<file path="src/rtl/bitwise_pkg.sv">
// Shared opcode and FSM encodings for the bitwise operation scheduler and its ALU.
package bitwise_pkg;

   localparam int OP_W = 3;

   localparam logic [OP_W-1:0] OP_AND  = 3'd0;
   localparam logic [OP_W-1:0] OP_OR   = 3'd1;
   localparam logic [OP_W-1:0] OP_XOR  = 3'd2;
   localparam logic [OP_W-1:0] OP_NOTB = 3'd3;
   localparam logic [OP_W-1:0] OP_XNOR = 3'd4;
   localparam logic [OP_W-1:0] OP_RXNR = 3'd5;
   localparam logic [OP_W-1:0] OP_RNND = 3'd6;
   localparam logic [OP_W-1:0] OP_RNOR = 3'd7;

   typedef enum logic [1:0] {
      ST_IDLE = 2'd0,
      ST_EXEC = 2'd1,
      ST_RESP = 2'd2
   } state_t;

endpackage

</file>
<file path="src/rtl/bitwise_alu.sv">
// Combinational bitwise/reduction ALU shared by all requesters.
module bitwise_alu #(
   parameter int W = 4
) (
   input  logic [2:0]   op,
   input  logic [W-1:0] a,
   input  logic [W-1:0] b,
   output logic [W-1:0] y
);
   import bitwise_pkg::*;

   // Reduction results land in bit 0 with the upper bits cleared.
   always_comb begin
      y = '0;
      case (op)
         OP_AND:  y = a & b;
         OP_OR:   y = a | b;
         OP_XOR:  y = a ^ b;
         OP_NOTB: y = ~b;
         OP_XNOR: y = ~(a ^ b);
         OP_RXNR: y = {{(W-1){1'b0}}, ~^b};
         OP_RNND: y = {{(W-1){1'b0}}, ~&b};
         OP_RNOR: y = {{(W-1){1'b0}}, ~|b};
         default: y = '0;
      endcase
   end

endmodule

</file>
<file path="src/rtl/bitwise_op_scheduler.sv">
// Round-robin scheduler that shares one bitwise ALU between NUM_REQ requesters,
// holding each result until the consumer accepts it.
module bitwise_op_scheduler #(
   parameter int NUM_REQ = 4,
   parameter int W       = 4,
   parameter int CNT_W   = 16
) (
   input  logic                 clk,
   input  logic                 rst,
   input  logic [NUM_REQ-1:0]   req_valid,
   output logic [NUM_REQ-1:0]   req_ready,
   input  logic [3*NUM_REQ-1:0] req_op,
   input  logic [W*NUM_REQ-1:0] req_a,
   input  logic [W*NUM_REQ-1:0] req_b,
   output logic                 rsp_valid,
   input  logic                 rsp_ready,
   output logic [2:0]           rsp_id,
   output logic [W-1:0]         rsp_data,
   output logic [CNT_W-1:0]     op_count
);
   import bitwise_pkg::*;

   state_t         state_q, state_d;
   logic [2:0]     rr_ptr;
   logic [7:0]     valid_pad;
   logic [7:0]     ready_pad;
   logic [3:0]     cand;
   logic           found;
   logic [2:0]     grant;
   logic [2:0]     sel_op;
   logic [W-1:0]   sel_a, sel_b;
   logic           accept;
   logic [2:0]     op_p0;
   logic [W-1:0]   a_p0, b_p0;
   logic [2:0]     g_p0;
   logic [W-1:0]   alu_y;
   logic [2:0]     rr_next;

   // Arbitration: first valid index at or after rr_ptr, wrapping at NUM_REQ.
   always_comb begin
      valid_pad = '0;
      valid_pad[NUM_REQ-1:0] = req_valid;
      found  = 1'b0;
      grant  = '0;
      cand   = '0;
      sel_op = '0;
      sel_a  = '0;
      sel_b  = '0;
      for (int i = 0; i < NUM_REQ; i++) begin
         cand = {1'b0, rr_ptr} + 4'(i);
         if (cand >= 4'(NUM_REQ))
            cand = cand - 4'(NUM_REQ);
         if (!found && valid_pad[cand[2:0]]) begin
            found = 1'b1;
            grant = cand[2:0];
         end
      end
      for (int i = 0; i < NUM_REQ; i++) begin
         if (grant == 3'(i)) begin
            sel_op = req_op[3*i +: 3];
            sel_a  = req_a[W*i +: W];
            sel_b  = req_b[W*i +: W];
         end
      end
   end

   assign accept    = (state_q == ST_IDLE) && found && !rst;
   assign ready_pad = 8'd1 << grant;
   assign req_ready = accept ? ready_pad[NUM_REQ-1:0] : '0;
   assign rsp_valid = (state_q == ST_RESP);
   assign rr_next   = (g_p0 == 3'(NUM_REQ-1)) ? 3'd0 : g_p0 + 3'd1;

   always_comb begin
      state_d = state_q;
      case (state_q)
         ST_IDLE: if (found)     state_d = ST_EXEC;
         ST_EXEC:                state_d = ST_RESP;
         ST_RESP: if (rsp_ready) state_d = ST_IDLE;
         default:                state_d = ST_IDLE;
      endcase
   end

   always_ff @(posedge clk) begin
      if (rst)
         state_q <= ST_IDLE;
      else
         state_q <= state_d;
   end

   // ---- stage p0: operand capture at the accept edge ----
   always_ff @(posedge clk) begin
      if (accept) begin
         op_p0 <= sel_op;
         a_p0  <= sel_a;
         b_p0  <= sel_b;
         g_p0  <= grant;
      end
   end

   bitwise_alu #(.W(W)) u_alu (
      .op (op_p0),
      .a  (a_p0),
      .b  (b_p0),
      .y  (alu_y)
   );

   // ---- stage p1: registered result, pointer advance and completion count ----
   always_ff @(posedge clk) begin
      if (rst) begin
         rr_ptr   <= '0;
         rsp_data <= '0;
         rsp_id   <= '0;
         op_count <= '0;
      end else begin
         if (state_q == ST_EXEC) begin
            rsp_data <= alu_y;
            rsp_id   <= g_p0;
            rr_ptr   <= rr_next;
         end
         if ((state_q == ST_RESP) && rsp_ready)
            op_count <= op_count + 1'b1;
      end
   end

endmodule
</file>
<file path="config.mk">
export PLATFORM = ihp-sg13g2
export DESIGN_NAME = bitwise_op_scheduler
export DESIGN_NICKNAME = d
export VERILOG_FILES = /design/src/rtl/bitwise_pkg.sv /design/src/rtl/bitwise_alu.sv /design/src/rtl/bitwise_op_scheduler.sv
export SDC_FILE = /design/constraint.sdc
export NUM_CORES = 1
export LEC_CHECK = 0
export BUFFER_PORTS_ARGS = -buffer_cell sg13g2_buf_2
export CORE_ASPECT_RATIO = 1.4
export CORE_MARGIN = 25
export CORE_UTILIZATION = 53
export CTS_CLUSTER_SIZE = 6
export DETAILED_ROUTE_END_ITERATION = 8
export PLACE_DENSITY = 0.82
export RECOVER_POWER = 25
export SYNTH_ARGS = -nofsm -noshare
export SYNTH_HDL_FRONTEND = slang
export SYNTH_SLANG_ARGS = --single-unit
</file>
<file path="constraint.sdc">
create_clock -name clk -period 1.55 [get_ports clk]
set_input_delay 0.31 -clock clk [delete_from_list [all_inputs] [get_ports clk]]
set_output_delay 0.31 -clock clk [all_outputs]
set_load 0.02 [all_outputs]
</file>
==> summary.txt, run 1 <==
Run status
  – Outcome: completed

Yosys
  – Synth Register Bits: 39
  – Post-Syn Instances: 279
  – Sequential share of the synthesized area: roughly 44%
  – Area share of the largest cell type after synthesis: between 40% and 50%
  – YS warnings: 1
  – Main area contributors after synthesis: dfrbpq_1 44%, mux2_1 10%, nor2_1 5.4%, nand2_1 5.2%, xor2_1 4.4%
  – Synth unique cells: 30
  – Synth Area per Inst: approximately 16 sq um
  – Yosys top cell by area: dfrbpq_1
  – Synth Flop Type: dfrbpq_1
  – Area of the mapped netlist: about 0.0043 sq mm

Cells and area
  – # diodes: 0
  – Post-layout nets: roughly 470
  – Post-Route Utilization: 71.6%
  – Synthesis-to-layout area growth: 27.7%
  – Fillers: just under 400
  – Share of layout cells above drive strength 1: about a fifth

Worst hold path
  – Worst hold start: rst
  – Hold Path Depth: 2
  – Endpoint, Worst Hold: rsp_data[1]
  – Hold Crit Class: primary input to flop

Power
  – P per Cell Area: approximately 500 mW/mm^2
  – Peak VDD IR: around 0.005 V
  – P_leak: around 0.16 uW

Place
  – Place WS: around 0.056 ns
  – Routability Congestion: ~0.55
  – Port Buffers: 77
  – Hpwl dp: roughly 7.4 mm

Timing
  – Hold WS: about 0.25 ns
  – Min Tclk post-route: 1.47 ns
  – Setup violators final: 0
  – Fin. Hold Viols: 0
  – Fmax: just under 700 MHz
  – Setup TNS Final: 0 ns
  – Max-fanout violation count: 0
  – Worst slew pin tran: 0.227 ns
  – Final Max Slew Viols: 0
  – Period utilization: 94.6%
  – Post-route clock skew: approximately 0.0043 ns
  – Final worst setup slack: a little over 0.08 ns
  – Max_slew headroom: between 90% and 100%

Route
  – Metal4 routed WL: 226 um
  – Routed Antenna Nets: 0
  – Detailed Routing Iterations Pass 1: 4
  – DRC Markers: 0
  – Routed Metal3 length: a little under 4 mm
  – Wire per inst: around 22 um
  – Vias post-DR: 2,203
  – Initial DRC count: between 100 and 150
  – WL final: 8.99 mm
  – Routed length on Metal2: roughly 4.8 mm
  – Vias per cell: ~5.3

Worst setup path
  – CP Max Fanout: 5
  – Crit Path Class: flop to output pin
  – Required @ worst endpoint: around 1.2 ns
  – R2R Path End: a_p0[3]
  – Worst endpoint data arrival time: about 1.2 ns
  – Startpoint types: flop
  – RR Startpoint: rr_ptr[1]
  – Crit end category: output pin
  – FF-to-FF path depth: 9
  – R2R setup slack: 0.09 ns

CTS
  – Total CTS buffers: 9
  – CTS Hold Bufs: 0
  – H-tree depth: 3
  – Sink Count: 39
  – CTS tree: built
  – Clock buffer depth: 2
  – CTS Root Cell: buf_4
  – Clock-pin slew on the worst setup and hold paths: 0.04 ns
  – Worst-skew pair later-pin latency: between 0.2 and 0.25 ns

Floorplan
  – Tap Cells: 0
  – Die Wd: about 130 um
  – Die H: ~160 um
  – CORE AREA: 0.00774 sq mm
  – Ports: between 70 and 80
  – Initial core utilization: around 56%
  – Die area: about 0.020 sq mm
  – Row count: 27

Global route
  – Vias in the first global route: around 2,200
  – Largest net degree at the start of global routing: 9
  – Initial antenna violation count: 0
  – GR Overflow Total: 0
  – First-pass GRT wire length: 14.1 mm
  – GRT Total Usage: 6.46%

Run
  – Max_cap viols: 0
flip-flops by register name (all words and copies together) (netlist names):
| signal | count |
|---|---|
| state_q | 2 |
| rr_ptr | 2 |
| g_p0 | 2 |
| op_p0 | 3 |
| op_count | 16 |
| b_p0 | 4 |
| a_p0 | 4 |
| rsp_data | 4 |
| rsp_id | 2 |
through the flow:
stage	total power (uW)	instances	area, sq um
floorplan	2120	317	4610
global placement	2300	401	5380
detailed placement	2320	401	5380
CTS	2770	412	5530
global route	2910	414	5540
finish	2750	414	5540
metal layers:
metal | up-vias | track usage, % | part of all wire (%)
Metal3 | 38 | 9.85 | 44
Metal2 | 955 | 16.8 | 53
Metal4 | 0 | 0 | 2.5
Metal1 | 1210 | - | -
Metal5 | - | 0 | 0
timing repair:
action | in CTS | in global routing
setup endpoints to repair | 2 | 4
setup buffers | 1 | 2
resized for setup | 2 | 5
pin swaps | 1 | 3
how the worst max path moves through the flow:
stage               cells after the start          from      endpoint  slack [ns]
finish                                  5     rr_ptr[1]  req_ready[0]        0.08
global placement                        8  req_valid[0]       b_p0[2]        0.10
floorplan                               6  req_valid[0]  req_ready[3]        0.06
global route                            5     rr_ptr[1]  req_ready[0]      -0.007
CTS                                     5     rr_ptr[1]  req_ready[3]        0.02
detailed placement                      8  req_valid[0]       a_p0[0]        0.06
Yosys cell counts (8+ instances only):
cell type	n
buf_1	15
nor3_1	8
a22oi_1	11
nand2b_1	17
inv_1	13
mux2_1	24
dfrbpq_1	39
a21oi_1	19
nand2_1	31
o21ai_1	13
xor2_1	13
nor2_1	32
area by class of cell:
class / instances / area (sq um) / share of cell area (%)
multi-input combinational: 206 / 2200 / 39.6
tie: 40 / 290 / 5.24
sequential: 39 / 1910 / 34.5
inverter: 13 / 72.6 / 1.31
clock buffer: 9 / 131 / 2.36
clock inverter: 1 / 5.44 / 0.0983
timing repair buffer: 106 / 933 / 16.8
report_power, final:
part           switching, uW  internal (uW)
sequential              87.6           1540
clock                    221            215
combinational            352            334
cell families after synthesis:
logic type / after synthesis / synth area share, %
AOI/OAI and AO/OA: 49 / 11.4
other: 2 / 0.335
and+or+nand+nor: 114 / 22.5
buffers and inverters: 32 / 5.31
DFF: 39 / 44.1
xor gates and xnor gates: 19 / 6.36
muxes: 24 / 10.0
worst max-delay path, stage by stage, from the launching register on:
cell and delay, ns:
dfrbpq_2 0.22, mux2_1 0.17, a221oi_1 0.22, buf_4 0.17
nor3_1 0.05, buf_2 0.11
cells in the final DEF (no fill, tap or decap), drive strengths merged, types with 6 or more instances in the layout:
master	count
buf	115
a21oi	19
nand2	31
mux2	24
xor2	13
nor3	8
inv	14
nor2	32
xnor2	6
a22oi	11
dfrbpq	39
tiehi	39
o21ai	13
nand2b	17
(Power assumes the default switching activity.)
==> run 2: changes to the inputs <==
Clock period 1.55 ns to 1.38 ns, I/O delays scaled along.
==> run 2 against run 1 <==
  * The run now ends with negative setup slack unresolved
  * First-iteration DRC count grew 33%
  * Worst hold slack lost 0.015 ns
  * Combinational power grew 14%
==> summary.txt, run 2 (synthesis results as in run 1) <==
Run status
  – Outcome: finished with violations (was completed)
  – Failing checks: negative setup slack

Route
  – Routed Metal3 length: 3.92 mm (was 3.96 mm)
  – DRC Markers: 0 (unchanged)
  – Detailed Routing Iterations Pass 1: 4 (unchanged)
  – Vias post-DR: 2,209 (was 2,203)
  – Vias per cell: 5.28 (was 5.32)
  – Routed length on Metal2: 5.00 mm (was 4.80 mm)
  – WL final: 9.16 mm (was 8.99 mm)
  – Initial DRC count: 169 (was 127)
  – Wire per inst: 21.9 um (was 21.7 um)
  – Metal4 routed WL: 243 um (was 226 um)
  – Routed Antenna Nets: 0 (unchanged)

Worst hold path
  – Hold Path Depth: 2 (unchanged)
  – Endpoint, Worst Hold: state_q[1] (was rsp_data[1])
  – Worst hold start: rst (unchanged)
  – Hold Crit Class: primary input to flop (unchanged)

Cells and area
  – Max reg flops: 16 (unchanged)
  – Commonest non-fill, non-tap cell in the layout: buf_2 (unchanged)
  – Synthesis-to-layout area growth: 29.4% (was 27.7%)
  – # diodes: 0 (unchanged)
  – Area occupied by multi-input gates: 0.00221 sq mm (was 0.00220 sq mm)
  – Post-Route Utilization: 72.5% (was 71.6%)
  – Fillers: 381 (was 396)
  – Largest register by flop count: op_count (unchanged)
  – Register area: 0.00191 sq mm (unchanged)
  – Share of layout cells above drive strength 1: 21.3% (was 20.8%)
  – Post-layout nets: 470 (was 466)
  – Most frequent cells in the layout: 68 x buf_2, 39 x tiehi, 38 x dfrbpq_1 (unchanged)

Global route
  – Largest net degree at the start of global routing: 9 (unchanged)
  – GRT Total Usage: 6.42% (was 6.46%)
  – GR Overflow Total: 0 (unchanged)
  – Initial antenna violation count: 0 (unchanged)
  – First-pass GRT wire length: 14.0 mm (was 14.1 mm)
  – Vias in the first global route: 2,197 (was 2,214)

Floorplan
  – CORE AREA: 0.00774 sq mm (unchanged)
  – Ports: 79 (unchanged)
  – Die Wd: 126 um (unchanged)
  – Row count: 27 (unchanged)
  – Die H: 157 um (unchanged)
  – Initial core utilization: 56.0% (unchanged)
  – Tap Cells: 0 (unchanged)
  – Die area: 0.0199 sq mm (unchanged)

Worst setup path
  – Crit Path Class: flop to output pin (unchanged)
  – R2R setup slack: 0.02 ns (was 0.09 ns)
  – CP max stage cell: dfrbpq_2 (unchanged)
  – FF-to-FF path depth: 9 (unchanged)
  – CP Max Fanout: 4 (was 5)
  – Crit end category: output pin (unchanged)
  – Worst endpoint data arrival time: 1.12 ns (was 1.16 ns)
  – R2R Path End: a_p0[3] (unchanged)
  – RR Startpoint: rr_ptr[1] (unchanged)
  – Crit path buffers/inverters: 2 (unchanged)
  – Delay-heaviest family, CP: buffers and inverters (unchanged)
  – Cell mode on critical path: buf_2
  – CP peak stage delay: 0.21 ns (was 0.22 ns)
  – CP Cell Sequence: mux2_1, a221oi_1, buf_2, nand2_2, nor3_2, buf_2 (was mux2_1, a221oi_1, buf_4, nor3_1, buf_2)
  – Startpoint types: flop (unchanged)
  – Required @ worst endpoint: 1.10 ns (was 1.24 ns)

CTS
  – H-tree depth: 3 (unchanged)
  – Clock buffer depth: 2 (unchanged)
  – Clock-pin slew on the worst setup and hold paths: 0.04 ns (about the same)
  – Worst-skew pair later-pin latency: 0.23 ns (was 0.22 ns)
  – CTS Hold Bufs: 0 (unchanged)
  – Sink Count: 39 (unchanged)
  – Total CTS buffers: 9 (unchanged)
  – CTS Root Cell: buf_4 (unchanged)
  – CTS tree: built (unchanged)

Timing
  – Period utilization: 101%
  – Max-fanout violation count: 0 (unchanged)
  – Final worst setup slack: -0.0131 ns (was 0.0832 ns)
  – Post-route clock skew: 0.00545 ns (was 0.00425 ns)
  – Max_slew headroom: 92.1% (was 91.0%)
  – Fmax: just over 700 MHz
  – Hold WS: 0.234 ns (was 0.249 ns)
  – Fin. Hold Viols: 0 (unchanged)
  – Setup violators final: 1 (was 0)
  – Final Max Slew Viols: 0 (unchanged)
  – RSZ-0062 raised after global routing: true
  – Min Tclk post-route: around 1.4 ns
  – Worst slew pin tran: 0.199 ns (was 0.227 ns)

Place
  – Hpwl dp: 7.41 mm (about the same)
  – Routability Congestion: 0.535 (was 0.555)
  – Port Buffers: 77 (unchanged)

Run
  – Max_cap viols: 0 (unchanged)

Power
  – P per Cell Area: 554 mW/mm^2 (was 497 mW/mm^2)
  – Peak VDD IR: 0.00699 V (was 0.00492 V)
  – P_leak: 0.162 uW (about the same)
run 2: area by class of cell:
| type | count | share of cell area (%) |
|---|---|---|
| clock buffers | 9 | 2.33 |
| clock inverters | 1 | 0.0970 |
| inverters | 13 | 1.26 |
| multi-input cells | 206 | 39.3 |
| flip-flops and latches | 39 | 34.1 |
| tie cells | 40 | 5.17 |
| repair buffers | 110 | 17.7 |
run 2: power by group:
part           switching [uW]  internal (uW)  total, uW
clock network             238            241        478
logic                     394            391        784
registers                 109           1730       1840
total                     740           2370       3110
run 2: timing repair:
item,CTS,global route
gates resized for setup,4,3
pin swaps,1,3
setup buffers,4,2
setup endpoints to repair,4,8
run 2: how the worst max path moves through the flow:
stage / depth (start not counted) / end / slack, ns / startpoint
after floorplan: 6 / req_ready[1] / 0.01 / req_valid[0]
after global placement: 9 / a_p0[3] / 0.05 / req_valid[0]
after global routing: 6 / req_ready[1] / -0.11 / rr_ptr[1]
after CTS: 6 / req_ready[3] / -0.02 / rr_ptr[1]
final: 6 / req_ready[3] / -0.01 / rr_ptr[1]
after detailed placement: 9 / a_p0[3] / 0.01 / req_valid[2]
run 2: metal layers:
| metal | GRT usage [%] | share of wire, % |
|---|---|---|
| Metal2 | 16.4 | 55 |
| Metal3 | 9.92 | 43 |
| Metal4 | 0.0949 | 2.7 |
| Metal5 | 0 | 0 |
run 2: through the flow:
stage	std cells	setup WS, ns	total power (uW)	cell area [sq um]	setup TNS [ns]
global route	418	-0.108	3270	5610	-0.496
global placement	402	0.0535	2590	5400	0
floorplan	317	0.0102	2390	4620	0
CTS	416	-0.0164	3110	5590	-0.0220
detailed placement	402	0.0140	2610	5400	0
finish	418	-0.0131	3110	5610	-0.0131
